`src/rtl/mem_arb_pkg.sv`:
```
`default_nettype none
// ============================================================================
//  Module      : mem_arb_pkg
//  Description : Shared types and default sizing for the external memory
//                port arbiter and its watchdog.
//  Revision    : 1.0 - initial release
// ============================================================================
package mem_arb_pkg;

    // Arbiter FSM: waiting for a request, or one transaction owns the port
    typedef enum logic [0:0] {
        IDLE   = 1'b0,
        ACCESS = 1'b1
    } arb_state_t;

    // Which requester owns the transaction currently on the port
    typedef enum logic [0:0] {
        OWN_FETCH = 1'b0,
        OWN_LS    = 1'b1
    } arb_owner_t;

    localparam int c_DEF_ADDR_W       = 32;
    localparam int c_DEF_DATA_W       = 32;
    localparam int c_DEF_STARVE_LIMIT = 4;
    localparam int c_DEF_TIMEOUT      = 255;

endpackage : mem_arb_pkg
`default_nettype wire

```
`src/rtl/mem_arb_watchdog.sv`:
```
`default_nettype none
// ============================================================================
//  Module      : mem_arb_watchdog
//  Description : Counts enabled cycles since the last clear and flags the
//                TIMEOUT-th enabled cycle. Usable by any bus master that
//                needs a bounded wait on a slave handshake.
//  Revision    : 1.0 - initial release
// ============================================================================
module mem_arb_watchdog
    import mem_arb_pkg::*;
#(
    parameter int TIMEOUT = c_DEF_TIMEOUT
)(
    input  logic clk,
    input  logic reset,
    input  logic clear,
    input  logic enable,
    output logic expired
);

    localparam int CW = $clog2(TIMEOUT + 1);
    // Count value present during the TIMEOUT-th enabled cycle
    localparam logic [CW-1:0] c_LAST = CW'(TIMEOUT - 1);

    logic [CW-1:0] r_count;

    // Cycle counter: cleared by the owner, saturates on the final cycle
    always_ff @(posedge clk) begin
        if (!reset) begin
            r_count <= '0;
        end else if (clear) begin
            r_count <= '0;
        end else if (enable && (r_count != c_LAST)) begin
            r_count <= r_count + CW'(1);
        end
    end

    assign expired = enable && (r_count == c_LAST);

endmodule : mem_arb_watchdog
`default_nettype wire

```
`src/rtl/mem_arbiter.sv`:
```
`default_nettype none
// ============================================================================
//  Module      : mem_arbiter
//  Description : Shares the single external memory port between instruction
//                fetch and load/store. One transaction at a time, load/store
//                preferred, with a starvation bound for fetch and a watchdog
//                abort when memory never answers. All outputs registered.
//  Revision    : 1.0 - initial release
// ============================================================================
module mem_arbiter
    import mem_arb_pkg::*;
#(
    parameter int ADDR_W       = c_DEF_ADDR_W,
    parameter int DATA_W       = c_DEF_DATA_W,
    parameter int STARVE_LIMIT = c_DEF_STARVE_LIMIT,
    parameter int TIMEOUT      = c_DEF_TIMEOUT
)(
    input  logic              clk,
    input  logic              reset,
    input  logic              if_req,
    input  logic [ADDR_W-1:0] if_addr,
    output logic              if_gnt,
    output logic              if_rvalid,
    output logic [DATA_W-1:0] if_rdata,
    output logic              if_err,
    input  logic              ls_req,
    input  logic              ls_we,
    input  logic [ADDR_W-1:0] ls_addr,
    input  logic [DATA_W-1:0] ls_wdata,
    output logic              ls_gnt,
    output logic              ls_rvalid,
    output logic [DATA_W-1:0] ls_rdata,
    output logic              ls_err,
    output logic [ADDR_W-1:0] ext_addr,
    output logic [DATA_W-1:0] ext_data_out,
    output logic              ext_we,
    output logic              ext_mem_en,
    input  logic [DATA_W-1:0] ext_data_in,
    input  logic              ext_ready,
    output logic              busy
);

    localparam int SW = $clog2(STARVE_LIMIT + 1);
    localparam logic [SW-1:0] c_STREAK_MAX = SW'(STARVE_LIMIT);

    arb_state_t        r_state, w_state_nxt;
    arb_owner_t        r_owner, w_owner_nxt;
    logic [SW-1:0]     r_streak, w_streak_nxt;
    logic              w_grant, w_done, w_abort, w_finish;
    logic              w_wd_expired;
    logic [DATA_W-1:0] w_rdata;

    logic              r_if_gnt, r_if_rvalid, r_if_err;
    logic              r_ls_gnt, r_ls_rvalid, r_ls_err;
    logic [DATA_W-1:0] r_if_rdata, r_ls_rdata;
    logic [ADDR_W-1:0] r_ext_addr;
    logic [DATA_W-1:0] r_ext_data_out;
    logic              r_ext_we, r_ext_mem_en;

    // Watchdog runs only while a transaction owns the port
    mem_arb_watchdog #(
        .TIMEOUT (TIMEOUT)
    ) u_watchdog (
        .clk     (clk),
        .reset   (reset),
        .clear   (r_state == IDLE),
        .enable  (r_state == ACCESS),
        .expired (w_wd_expired)
    );

    // Next state, owner selection and starvation streak
    always_comb begin
        w_state_nxt  = r_state;
        w_owner_nxt  = r_owner;
        w_streak_nxt = r_streak;
        w_grant      = 1'b0;
        w_done       = 1'b0;
        w_abort      = 1'b0;
        case (r_state)
            IDLE: begin
                if (!if_req) begin
                    w_streak_nxt = '0;
                end
                if (if_req || ls_req) begin
                    w_grant     = 1'b1;
                    w_state_nxt = ACCESS;
                    if (if_req && (!ls_req || (r_streak == c_STREAK_MAX))) begin
                        w_owner_nxt  = OWN_FETCH;
                        w_streak_nxt = '0;
                    end else begin
                        w_owner_nxt = OWN_LS;
                        if (if_req && (r_streak != c_STREAK_MAX)) begin
                            w_streak_nxt = r_streak + SW'(1);
                        end
                    end
                end
            end
            ACCESS: begin
                // A ready on the final watchdog cycle still wins
                if (ext_ready) begin
                    w_done      = 1'b1;
                    w_state_nxt = IDLE;
                end else if (w_wd_expired) begin
                    w_abort     = 1'b1;
                    w_state_nxt = IDLE;
                end
            end
            default: begin
                w_state_nxt = IDLE;
            end
        endcase
    end

    assign w_finish = w_done || w_abort;
    // Stores and aborted accesses return zero data
    assign w_rdata  = (w_done && !r_ext_we) ? ext_data_in : '0;

    // State, handshake pulses and the external port registers
    always_ff @(posedge clk) begin
        if (!reset) begin
            r_state        <= IDLE;
            r_owner        <= OWN_FETCH;
            r_streak       <= '0;
            r_if_gnt       <= 1'b0;
            r_if_rvalid    <= 1'b0;
            r_if_err       <= 1'b0;
            r_if_rdata     <= '0;
            r_ls_gnt       <= 1'b0;
            r_ls_rvalid    <= 1'b0;
            r_ls_err       <= 1'b0;
            r_ls_rdata     <= '0;
            r_ext_addr     <= '0;
            r_ext_data_out <= '0;
            r_ext_we       <= 1'b0;
            r_ext_mem_en   <= 1'b0;
        end else begin
            r_state     <= w_state_nxt;
            r_owner     <= w_owner_nxt;
            r_streak    <= w_streak_nxt;
            r_if_gnt    <= w_grant && (w_owner_nxt == OWN_FETCH);
            r_ls_gnt    <= w_grant && (w_owner_nxt == OWN_LS);
            r_if_rvalid <= w_finish && (r_owner == OWN_FETCH);
            r_ls_rvalid <= w_finish && (r_owner == OWN_LS);
            r_if_err    <= w_abort && (r_owner == OWN_FETCH);
            r_ls_err    <= w_abort && (r_owner == OWN_LS);
            if (w_grant) begin
                r_ext_mem_en <= 1'b1;
                if (w_owner_nxt == OWN_FETCH) begin
                    r_ext_addr     <= if_addr;
                    r_ext_data_out <= '0;
                    r_ext_we       <= 1'b0;
                end else begin
                    r_ext_addr     <= ls_addr;
                    r_ext_data_out <= ls_wdata;
                    r_ext_we       <= ls_we;
                end
            end else if (w_finish) begin
                r_ext_mem_en <= 1'b0;
                r_ext_we     <= 1'b0;
            end
            if (w_finish) begin
                if (r_owner == OWN_FETCH) begin
                    r_if_rdata <= w_rdata;
                end else begin
                    r_ls_rdata <= w_rdata;
                end
            end
        end
    end

    assign if_gnt       = r_if_gnt;
    assign if_rvalid    = r_if_rvalid;
    assign if_rdata     = r_if_rdata;
    assign if_err       = r_if_err;
    assign ls_gnt       = r_ls_gnt;
    assign ls_rvalid    = r_ls_rvalid;
    assign ls_rdata     = r_ls_rdata;
    assign ls_err       = r_ls_err;
    assign ext_addr     = r_ext_addr;
    assign ext_data_out = r_ext_data_out;
    assign ext_we       = r_ext_we;
    assign ext_mem_en   = r_ext_mem_en;
    assign busy         = (r_state == ACCESS);

endmodule : mem_arbiter
`default_nettype wire

```
`config.mk`:
```
export PLATFORM = asap7
export DESIGN_NAME = mem_arbiter
export DESIGN_NICKNAME = d
export VERILOG_FILES = /design/src/rtl/mem_arb_pkg.sv /design/src/rtl/mem_arb_watchdog.sv /design/src/rtl/mem_arbiter.sv
export SDC_FILE = /design/constraint.sdc
export NUM_CORES = 1
export LEC_CHECK = 0
export ABC_AREA = 1
export BUFFER_PORTS_ARGS = -buffer_cell BUFx2_ASAP7_75t_R
export CORE_ASPECT_RATIO = 1.5
export CORE_MARGIN = 1.5
export CORE_UTILIZATION = 35
export CORNER = BC
export CTS_CLUSTER_SIZE = 14
export DETAILED_ROUTE_END_ITERATION = 7
export SYNTH_ARGS = -nofsm -noshare
export SYNTH_HDL_FRONTEND = slang
export SYNTH_SLANG_ARGS = --single-unit
```
`constraint.sdc`:
```
# times in ps, capacitances in fF
create_clock -name clk -period 530 [get_ports clk]
set_clock_uncertainty 10 [all_clocks]
set_input_delay 79.5 -clock clk [delete_from_list [all_inputs] [get_ports clk]]
set_output_delay 79.5 -clock clk [all_outputs]
set_load 5 [all_outputs]
```
`asap7_excerpts/config.mk`:
```
# From asap7/config.mk (excerpt)
# A value set with ?= is a default, which the design's own settings replace.
export DONT_USE_CELLS          = *x1p*_ASAP7* *xp*_ASAP7*
export DONT_USE_CELLS          += SDF* ICG*
export IO_PLACER_H             ?= M4
export IO_PLACER_V             ?= M5
export PLACE_DENSITY ?= 0.60
export MIN_ROUTING_LAYER       ?= M2
export MIN_CLK_ROUTING_LAYER   ?= M4
export MAX_ROUTING_LAYER       ?= M7
```
`asap7_excerpts/tech.lef`:
```
# From asap7/lef/asap7_tech_1x_201209.lef (excerpt)
LAYER M1
  TYPE ROUTING ;
  DIRECTION VERTICAL ;
  PITCH 0.036 ;
  WIDTH 0.018 ;
END M1
LAYER M2
  TYPE ROUTING ;
  DIRECTION HORIZONTAL ;
  WIDTH 0.018 ;
  PITCH 0.045 0.036 ;
END M2
LAYER M3
  TYPE ROUTING ;
  DIRECTION VERTICAL ;
  PITCH 0.036 ;
  WIDTH 0.018 ;
END M3
LAYER M4
  TYPE ROUTING ;
  DIRECTION HORIZONTAL ;
  PITCH 0.048 ;
  WIDTH 0.024 ;
END M4
LAYER M5
  TYPE ROUTING ;
  DIRECTION VERTICAL ;
  PITCH 0.048 ;
  WIDTH 0.024 ;
END M5
LAYER M6
  TYPE ROUTING ;
  DIRECTION HORIZONTAL ;
  PITCH 0.064 ;
  WIDTH 0.032 ;
END M6
LAYER M7
  TYPE ROUTING ;
  DIRECTION VERTICAL ;
  PITCH 0.064 ;
  WIDTH 0.032 ;
  TYPE ROUTING ;
  DIRECTION VERTICAL ;
END M7
# From asap7/lef/asap7sc7p5t_28_R_1x_220121a.lef (excerpt)
SITE asap7sc7p5t
  CLASS CORE ;
  SIZE 0.054 BY 0.270 ;
END asap7sc7p5t
```
`asap7_excerpts/setRC.tcl`:
```
# From asap7/setRC.tcl (excerpt)
# Resistance in kohm and capacitance in fF, per um of wire. Final timing uses extracted values instead.
set_layer_rc -layer M2 -resistance 4.62311E-02 -capacitance 1.84542E-01
set_layer_rc -layer M3 -resistance 3.63251E-02 -capacitance 1.53955E-01
set_layer_rc -layer M4 -resistance 2.03083E-02 -capacitance 1.89434E-01
set_layer_rc -layer M5 -resistance 1.93005E-02 -capacitance 1.71593E-01
set_layer_rc -layer M6 -resistance 1.18619E-02 -capacitance 1.76146E-01
set_layer_rc -layer M7 -resistance 1.25311E-02 -capacitance 1.47030E-01
set_wire_rc -signal -resistance 3.23151E-02 -capacitance 1.73323E-01
set_wire_rc -clock -resistance 5.13971E-02 -capacitance 1.44549E-01
```
`asap7_excerpts/cells.lib`:
```
/* An excerpt, not the whole library; the values are those that the flow read. Cells: for some kinds
   of gate, the type with the most total area after synthesis. It also covers part of the worst
   setup path after layout. Some of that path's arcs have their delay table, with only the index
   points near the path's slews and loads. Of an arc's conditions, only those that set its delay on
   the path are kept. Units and nominal conditions, the same in each file, are given once. Other
   cells, attributes and tables are omitted. */
/* asap7/lib/NLDM/asap7sc7p5t_AO_RVT_FF_nldm_211120.lib.gz */
library (asap7sc7p5t_AO_RVT_FF_nldm_211120) {
  delay_model : table_lookup;
  capacitive_load_unit (1,ff);
  leakage_power_unit : "1pW";
  time_unit : "1ps";
  voltage_unit : "1V";
  input_threshold_pct_fall : 50;
  input_threshold_pct_rise : 50;
  nom_temperature : 0;
  nom_voltage : 0.77;
  output_threshold_pct_fall : 50;
  output_threshold_pct_rise : 50;
  slew_lower_threshold_pct_fall : 10;
  slew_lower_threshold_pct_rise : 10;
  slew_upper_threshold_pct_fall : 90;
  slew_upper_threshold_pct_rise : 90;
  operating_conditions (PVT_0P77V_0C) {
    process : 1;
    temperature : 0;
    voltage : 0.77;
  }
  lu_table_template (delay_template_7x7_x1) {
    variable_1 : input_net_transition;
    variable_2 : total_output_net_capacitance;
  }
  cell (AOI21x1_ASAP7_75t_R) {
    area : 0.11664;
    leakage_power () {
      value : 80.7926;
    }
    pin (Y) {
      direction : output;
      function : "(!A1 * !B) + (!A2 * !B)";
      max_capacitance : 23.04;
      timing () {
        related_pin : "B";
        timing_sense : negative_unate;
        timing_type : combinational;
        when : "(A1 * !A2)";
        cell_fall (delay_template_7x7_x1) {
          index_1 ("40, 80, 160, 320");
          index_2 ("0.72, 1.44, 2.88");
          values ( \
            "10.3678, 13.1575, 17.6704", \
            "13.2521, 16.8531, 22.5878", \
            "16.7391, 21.3972, 29.1406", \
            "20.3894, 26.6167, 36.9627" \
          );
        }
      }
    }
    pin (A1) {
      direction : input;
      capacitance : 1.23979;
    }
    pin (A2) {
      direction : input;
      capacitance : 1.08977;
    }
    pin (B) {
      direction : input;
      capacitance : 1.24162;
    }
  }
}
/* asap7/lib/NLDM/asap7sc7p5t_INVBUF_RVT_FF_nldm_220122.lib.gz */
library (asap7sc7p5t_INVBUF_RVT_FF_nldm_211120) {
  lu_table_template (delay_template_7x7_x1) {
    variable_1 : input_net_transition;
    variable_2 : total_output_net_capacitance;
  }
  cell (BUFx3_ASAP7_75t_R) {
    area : 0.08748;
    pin (Y) {
      direction : output;
      function : "A";
      max_capacitance : 92.16;
      timing () {
        related_pin : "A";
        timing_sense : positive_unate;
        timing_type : combinational;
        cell_rise (delay_template_7x7_x1) {
          index_1 ("10, 20");
          index_2 ("46.08, 92.16");
          values ( \
            "53.6453, 94.3518", \
            "56.3511, 97.0527" \
          );
        }
      }
    }
    pin (A) {
      direction : input;
      capacitance : 0.693513;
    }
  }
  cell (INVx1_ASAP7_75t_R) {
    area : 0.04374;
    leakage_power () {
      value : 32.6162;
    }
    pin (Y) {
      direction : output;
      function : "!A";
      max_capacitance : 46.08;
    }
    pin (A) {
      direction : input;
      capacitance : 0.683716;
    }
  }
  cell (INVx2_ASAP7_75t_R) {
    area : 0.05832;
    pin (Y) {
      direction : output;
      function : "!A";
      max_capacitance : 92.16;
      timing () {
        related_pin : "A";
        timing_sense : negative_unate;
        timing_type : combinational;
        cell_rise (delay_template_7x7_x1) {
          index_1 ("20, 40, 80");
          index_2 ("23.04, 46.08");
          values ( \
            "38.5453, 68.7406", \
            "45.7047, 75.9444", \
            "59.4439, 89.9515" \
          );
        }
      }
    }
    pin (A) {
      direction : input;
      capacitance : 1.32045;
    }
  }
}
/* asap7/lib/NLDM/asap7sc7p5t_OA_RVT_FF_nldm_211120.lib.gz */
library (asap7sc7p5t_OA_RVT_FF_nldm_211120) {
  lu_table_template (delay_template_7x7_x1) {
    variable_1 : input_net_transition;
    variable_2 : total_output_net_capacitance;
  }
  cell (OAI21x1_ASAP7_75t_R) {
    area : 0.11664;
    leakage_power () {
      value : 91.5746;
    }
    pin (Y) {
      direction : output;
      function : "(!A1 * !A2) + (!B)";
      max_capacitance : 46.08;
      timing () {
        related_pin : "A2";
        timing_sense : negative_unate;
        timing_type : combinational;
        cell_rise (delay_template_7x7_x1) {
          index_1 ("40, 80, 160");
          index_2 ("0.72, 1.44");
          values ( \
            "13.2696, 15.9262", \
            "17.2274, 20.5181", \
            "23.354, 27.4966" \
          );
        }
      }
    }
    pin (A1) {
      direction : input;
      capacitance : 1.23921;
    }
    pin (A2) {
      direction : input;
      capacitance : 1.07892;
    }
    pin (B) {
      direction : input;
      capacitance : 1.37889;
    }
  }
}
/* asap7/lib/NLDM/asap7sc7p5t_SIMPLE_RVT_FF_nldm_211120.lib.gz */
library (asap7sc7p5t_SIMPLE_RVT_FF_nldm_250407) {
  lu_table_template (delay_template_7x7) {
    variable_1 : input_net_transition;
    variable_2 : total_output_net_capacitance;
  }
  cell (NAND3x2_ASAP7_75t_R) {
    area : 0.2916;
    pin (Y) {
      direction : output;
      function : "(!A) + (!B) + (!C)";
      max_capacitance : 92.16;
      timing () {
        related_pin : "A";
        timing_sense : negative_unate;
        timing_type : combinational;
        cell_fall (delay_template_7x7) {
          index_1 ("80, 160, 320");
          index_2 ("11.52, 23.04, 46.08");
          values ( \
            "31.5586, 47.4278, 72.4032", \
            "38.5882, 59.5308, 91.8298", \
            "44.9958, 72.8261, 115.627" \
          );
        }
      }
    }
    pin (A) {
      direction : input;
      capacitance : 2.8911;
    }
    pin (B) {
      direction : input;
      capacitance : 2.82094;
    }
    pin (C) {
      direction : input;
      capacitance : 2.6173;
    }
  }
}
/* asap7/lib/NLDM/asap7sc7p5t_SEQ_RVT_FF_nldm_220123.lib */
library (asap7sc7p5t_SEQ_RVT_FF_nldm_220123) {
  lu_table_template (delay_template_7x7) {
    variable_1 : input_net_transition;
    variable_2 : total_output_net_capacitance;
  }
  cell (DFFHQNx1_ASAP7_75t_R) {
    area : 0.2916;
    leakage_power () {
      value : 150.698;
    }
    pin (QN) {
      direction : output;
      function : "IQN";
      max_capacitance : 46.08;
    }
    pin (CLK) {
      direction : input;
      capacitance : 0.52201;
    }
    pin (D) {
      direction : input;
      capacitance : 0.62135;
    }
    ff (IQN,IQNN) {
      clocked_on : "CLK";
      next_state : "!D";
    }
  }
  cell (DFFHQNx2_ASAP7_75t_R) {
    area : 0.30618;
    pin (QN) {
      direction : output;
      function : "IQN";
      max_capacitance : 92.16;
      timing () {
        related_pin : "CLK";
        timing_sense : non_unate;
        timing_type : rising_edge;
        cell_fall (delay_template_7x7) {
          index_1 ("10, 20, 40");
          index_2 ("2.88, 5.76");
          values ( \
            "45.5373, 52.0612", \
            "48.2708, 54.794", \
            "52.2227, 58.7419" \
          );
        }
      }
    }
    pin (CLK) {
      direction : input;
      capacitance : 0.521959;
    }
    pin (D) {
      direction : input;
      capacitance : 0.621553;
    }
    ff (IQN,IQNN) {
      clocked_on : "CLK";
      next_state : "!D";
    }
  }
}
```
# After elaboration in Yosys (flattened, before gate mapping)
# Index checks and enable logic that the tools add are counted.
classes:
  shifts: 0
  addsub: 2
  multipliers: 0
  bitwise_logic: 3
  reduce_logical: 20
  eq_ne: 4
  n_div: 0
  n_mux: 24
  magnitude_cmp: 0
op_table:
  columns: ["op", "n"]
  rows:
  - ["32-bit 2-to-1 mux", 3]
  - ["1-bit 2-to-1 mux", 16]
  - ["3-bit 2-to-1 mux", 4]
  - ["1-bit logical AND", 11]
  - ["8-bit by 1-bit adder with 8-bit output, second input constant", 1]
  - ["8-bit == test, second input constant", 1]
  - ["8-bit != test, second input constant", 1]
  - ["2-bit AND reduction", 3]
  - ["3-bit by 1-bit adder with 3-bit output, second input constant", 1]
  - ["3-bit == test, second input constant", 1]
  - ["1-bit logical OR", 3]
  - ["3-bit != test, second input constant", 1]
  - ["1-bit inverter", 3]
  - ["1-bit zero test", 2]
  - ["1-bit one-hot mux with 2 select lines", 1]
  - ["2-bit nonzero test", 1]
word_totals:
  input_bits: 134
  memories: 0
  mem_bits_ro: 0
  latch_bits: 0
  ram_bits: 0
  regBits: 149
  elab_cells: 69

# Logic depth before layout (Yosys ltp)
depth:
  ltp_word: 8
  depth_mapped: 9
  mapped_depth_nobuf: 7

# Hierarchy
# From an unflattened synthesis, not the netlist that was laid out.
unflattened:
  hier_cells: 863
  hier_area_um2: 108.271
by_module_without_submodules:
  columns: ["module", "cells_per_inst", "area_per_inst_um2", "n_inst", "seq_area_each_um2"]
  rows:
  - ["mem_arbiter", 795, 99.946, 1, 41.116]
  - ["mem_arb_watchdog", 68, 8.325, 1, 2.333]

# Least setup slack after synthesis
# No wires, ideal clock.
synth_path:
  path_kind: "input port to flip-flop"
  from: "input port reset"
  to: "register r_ext_addr[30] (netlist: ext_addr[30])"
  path_slack_ps: 311.1
  n_path_buf: 3
  cell_stages: 6
  setup_ps: 15.1
  arrival_ps: 193.8
  t_required_ps: 504.9
  cell_sequence: "BUFx3 INVx2 BUFx2 BUFx2 AO21x1 AOI21x1"
synth_lines:
  columns: ["element", "line", "rtl"]
  rows:
  - ["start, declared", "mem_arbiter.sv:19", "input logic reset,"]
  - ["end signal, assigned", "mem_arbiter.sv:149", "r_ext_addr <= if_addr;"]
  - ["end signal, assigned", "mem_arbiter.sv:153", "r_ext_addr <= ls_addr;"]
  - ["end, declared", "mem_arbiter.sv:56", "logic [ADDR_W-1:0] r_ext_addr;"]

# Final worst setup path
layout_path:
  from: "register r_owner"
  to: "register r_ext_data_out[15] (netlist: ext_data_out[15])"
layout_between:
  elab_chain_cells: 3
layout_rtl:
  columns: ["element", "line", "rtl"]
  rows:
  - ["start, declared", "mem_arbiter.sv:47", "arb_owner_t r_owner, w_owner_nxt;"]
  - ["start signal, assigned", "mem_arbiter.sv:138", "r_owner <= w_owner_nxt;"]
  - ["1-bit 2-to-1 mux", "mem_arbiter.sv:84", "if (if_req || ls_req) begin"]
  - ["1-bit 2-to-1 mux *", "mem_arbiter.sv:79", "case (r_state)"]
  - ["32-bit 2-to-1 mux *", "mem_arbiter.sv:148", "if (w_owner_nxt == OWN_FETCH) begin"]
  - ["end signal, assigned", "mem_arbiter.sv:154", "r_ext_data_out <= ls_wdata;"]
  - ["end, declared", "mem_arbiter.sv:57", "logic [DATA_W-1:0] r_ext_data_out;"]
# Mark *: on every way between the ends. The rest lies on a longest branch, timed or not.
# A chain may end at the register's enable or synchronous reset.

# Cells and area after synthesis, for the excerpt's cell types
synth_cells_by_type:
  columns: ["lib_cell", "n", "total_area_um2"]
  rows:
  - ["DFFHQNx1", 149, 43.448]
  - ["OAI21x1", 128, 14.930]
  - ["AOI21x1", 107, 12.480]
  - ["INVx1", 276, 12.072]
  - ["BUFx3", 11, 0.962]
  - ["NAND3x2", 1, 0.292]
  - ["INVx2", 4, 0.233]
  - ["other types (18)", 316, 28.985]
  - ["all cells", 992, 113.403]

# Slew, load and delay along the final worst setup path
# Loads are pin plus wire capacitance. Wire resistance can move a delay away from a plain table lookup.
layout_launch:
  path_kind: "flip-flop to flip-flop"
  launch_clk_at_ps: 59.3
layout_arcs:
  columns: ["lib_cell", "pins", "edges", "wire_delay_in_ps", "input_transition_ps", "fanout", "output_load_fF", "cell_delay_ps", "t_out_ps"]
  rows:
  - ["DFFHQNx2", "CLK->QN", "rise->fall", 0.0, 10.3, 3, 3.35, 46.6, 105.9]
  - ["INVx2", "A->Y", "fall->rise", 0.1, 22.4, 30, 33.57, 42.6, 148.6]
  - ["AOI21x1", "B->Y", "rise->fall", 0.8, 114.2, 2, 2.08, 21.7, 171.1]
  - ["AOI21x1", "B->Y", "fall->rise", 0.2, 30.2, 1, 0.84, 13.5, 184.8]
  - ["BUFx3", "A->Y", "rise->rise", 0.1, 15.7, 37, 48.63, 45.7, 230.6]
  - ["NAND3x2", "A->Y", "rise->fall", 2.2, 112.9, 31, 38.37, 62.5, 295.3]
  - ["OAI21x1", "A2->Y", "fall->rise", 17.0, 134.2, 1, 0.75, 21.5, 333.8]
layout_path_end:
  arrival_ps: 333.9
  t_required_ps: 564.5
  path_slack_ps: 230.6

==> summary.txt <==
Status
  • Status: completed

Finish
  • Share of cells above drive strength 1: 0.2721
  • Antenna diode count: 0
  • Final instance area: roughly 140 um2
  • Area Growth Syn to Fin: 23.73%
  • Most common cell after layout, fill and taps aside: INVx1
  • Commonest non-fill, non-tap cells in the layout: INVx1, BUFx2, DFFHQNx1
  • Final net count: ~1.4k

Synthesis
  • Sequential element share of the synthesized area: 0.3831
  • Dominant cells by area after synthesis: DFFHQNx1, OAI21x1, AOI21x1
  • Synth unique cells: 25
  • Syn nets: about 1.1k
  • Simple-Gate Fraction of Synth Area: 0.1767
  • Largest area contributor in the netlist: DFFHQNx1
  • Compound-cell area share of the yosys netlist: 0.2732
  • Cells after Synth: around 990
  • Post-synth top area share: 0.3831
  • Synthesized flop and latch total: about 150
  • Syn Area/Cell: approximately 0.11 um2
  • Largest family of logic cells by synthesized area: compound AO/OA/AOI/OAI gates
  • Area share of xor/xnor cells in the synthesized design: 0.002828
  • Adder-Cell Fraction of Synth Area: 0
  • Synth warn: 1
  • Mapped cell area: about 110 um2

Critical path
  • Worst setup SP type: flop
  • Critical path's slowest cell: NAND3x2
  • Max stage delay on crit path: around 62 ps
  • R2R Setup Slk: roughly 230 ps
  • Cells on worst reg2reg path: 6
  • Worst r2r src: r_owner$_SDFF_PN0_
  • Crit Path Class: flop to flop
  • Critical path launch point: r_owner$_SDFF_PN0_
  • Arrival @ worst endpoint: ~330 ps
  • Crit path max fanout: 37
  • Reg2Reg Capture Point: ext_data_out[15]$_SDFFE_PN0P_
  • Most used cell, CP: AOI21x1
  • Critical path data required time: 564 ps
  • Cell Chain, Critical Path: INVx2 > AOI21x1 > AOI21x1 > BUFx3 > NAND3x2 > OAI21x1
  • CP Capture Type: flop

Pwr
  • Combinational share of power: 0.194
  • Peak supply drop: approximately 3.7 mV
  • Sequential share of power: 0.365
  • Net Switching: 0.0003809 W
  • Leakage: 81.90 nW
  • Internal power: between 0.0009 and 0.001 W
  • Switching fraction of total power: 0.2948
  • Pwr/cell area: 9208 nW/um2
  • Clock power frac: 0.441

Placement
  • HPWL after DPL: ~2000 um
  • GP Congestion: around 0.55
  • Pre-CTS WS: roughly 210 ps
  • Post-DP Area: between 100 and 150 um2
  • IO Port Bufs: 270

Timing
  • RSZ-0062 raised after global routing: no
  • Final setup viols: 0
  • Setup TNS: 0 ps
  • Hold Slack: between 20 and 25 ps
  • Pins Over Slew Limit: 0
  • Fin worst setup slack: around 230 ps
  • Final hold vios: 0
  • Slew Limit Headroom: 0.1245
  • Fin crit share: 0.5649
  • Slew @ Worst Pin: ~280 ps
  • Fmax: 3340 MHz
  • Min Tclk post-route: 299.4 ps

Die
  • Initial core utilization: 0.3543
  • Die area: ~440 um2
  • Row Count: between 80 and 90
  • # IOs: 271
  • Core outline area: 320.0 um2
  • Die width: ~18 um
  • Die height: around 25 um

Clock tree
  • Clock Path Buffers: 2
  • Hold Buf Count CTS: 0
  • Clock H-tree levels: 4
  • Post-CTS Resized: 0
  • Worst skew pair latency: around 59 ps
  • Clock Sinks: ~150
  • Post-CTS setup buffers: 0
  • CTS Buf Count: 17
  • Clock root buffer: BUFx8
  • CTS tree: built
  • Clock transition at path regs: 11 ps

Global route
  • Pin count of the biggest net entering global routing: 65
  • GRT Overall Usage: 0.07517
  • Grt ovf: 0
  • First-pass GRT wire length: ~4300 um
  • Vias in the first global route: between 7k and 8k

Route
  • WL M2: between 1000 and 1500 um
  • Detailed Route Iter0 Violations: just over 50
  • Vias per cell: about 6.0
  • M3 wire len: around 1200 um
  • Routed wire per std cell: between 1.5 and 2 um
  • First drt pass iteration count: 4
  • Via count: about 8.4k
  • M4 wire length: 391 um
  • Drt drc: 0
  • Total Wirelength: around 2800 um
  • Routed Antenna Nets: 0

Min path
  • Worst Hold Endpoint: ext_data_out[5]$_SDFFE_PN0P_
  • Hold WC Path Type: input pin to flop
  • Hold Path Depth: 3
  • Hold Crit Start: ls_wdata[5]

Flow run
  • Number of max-cap violations: 0
## through the flow
step	total power [W]	util	cells
after global routing	0.001327	0.4384	1393
after global placement	0.0007345	0.4146	1361
after floorplan	0.0006807	-	992
after CTS	0.001305	0.4384	1393
after detailed placement	0.0007360	0.4154	1362
final	0.001292	0.4384	1393
## worst max-delay path, delay by kind of cell (launching register included)
family          cells  cell delay (ps)
buf+inv             2               88
flops               1               47
compound gates      3               57
simple gates        1               62
## cell type report
type | instances | area (um2)
fill | 1717 | 179.7
multi-input combinational | 488 | 51.34
sequential | 149 | 43.46
timing repair buffer | 282 | 21.02
inverter | 281 | 12.41
clock buffer | 22 | 6.605
tap | 162 | 4.724
clock inverter | 9 | 0.7582
## cells in the mapped netlist, drive strengths merged
library cell,count
AND3,6
BUF,74
XOR2,2
NAND2,85
AO21,34
OA21,3
OR3,30
INV,281
NOR2,15
OR4,64
AND2,5
OAI21,128
AOI21,107
AOI211,1
OR2,2
OA211,1
DFFHQN,149
NAND3,5
## sequential cells by signal, summed over array words and instances (netlist names), 3 cells and up
name / cells
ls_rdata: 32
r_streak: 3
ext_addr: 32
ext_data_out: 32
u_watchdog.r_count: 8
if_rdata: 32
## logic make-up after synthesis
group	count (synthesis)
AO/OA/AOI/OAI	274
XOR/XNOR	2
buffers and inverters	355
flip-flops	149
AND/OR/NAND/NOR	212
## power by group through the flow
stage	combinational [W]	clock, W	sequential, W
after floorplan	0.000200	0	0.000481
after global placement	0.000251	0	0.000483
after detailed placement	0.000253	0	0.000483
after CTS	0.000253	0.000580	0.000471
after global routing	0.000264	0.000591	0.000472
final	0.000251	0.000570	0.000471
## how the worst max path moves through the flow
stage,endpoint,slack (ps),cells after the start
floorplan,ext_addr[30]$_SDFFE_PN0P_,311,6
global placement,ls_rdata[8]$_SDFFE_PN0P_,208,7
detailed placement,ext_addr[17]$_SDFFE_PN0P_,212,5
CTS,ext_data_out[21]$_SDFFE_PN0P_,220,6
global route,ext_data_out[15]$_SDFFE_PN0P_,211,6
finish,ext_data_out[15]$_SDFFE_PN0P_,231,6
## metal layers
metal,share of wire,vias to the layer above,track usage
M1,-,3529,-
M2,0.37,4283,0.1544
M3,0.44,466,0.1359
M4,0.14,122,0.05607
M5,0.047,4,0.02582
M6,0,0,0
M7,0,-,0
(Power assumes the default switching activity.)
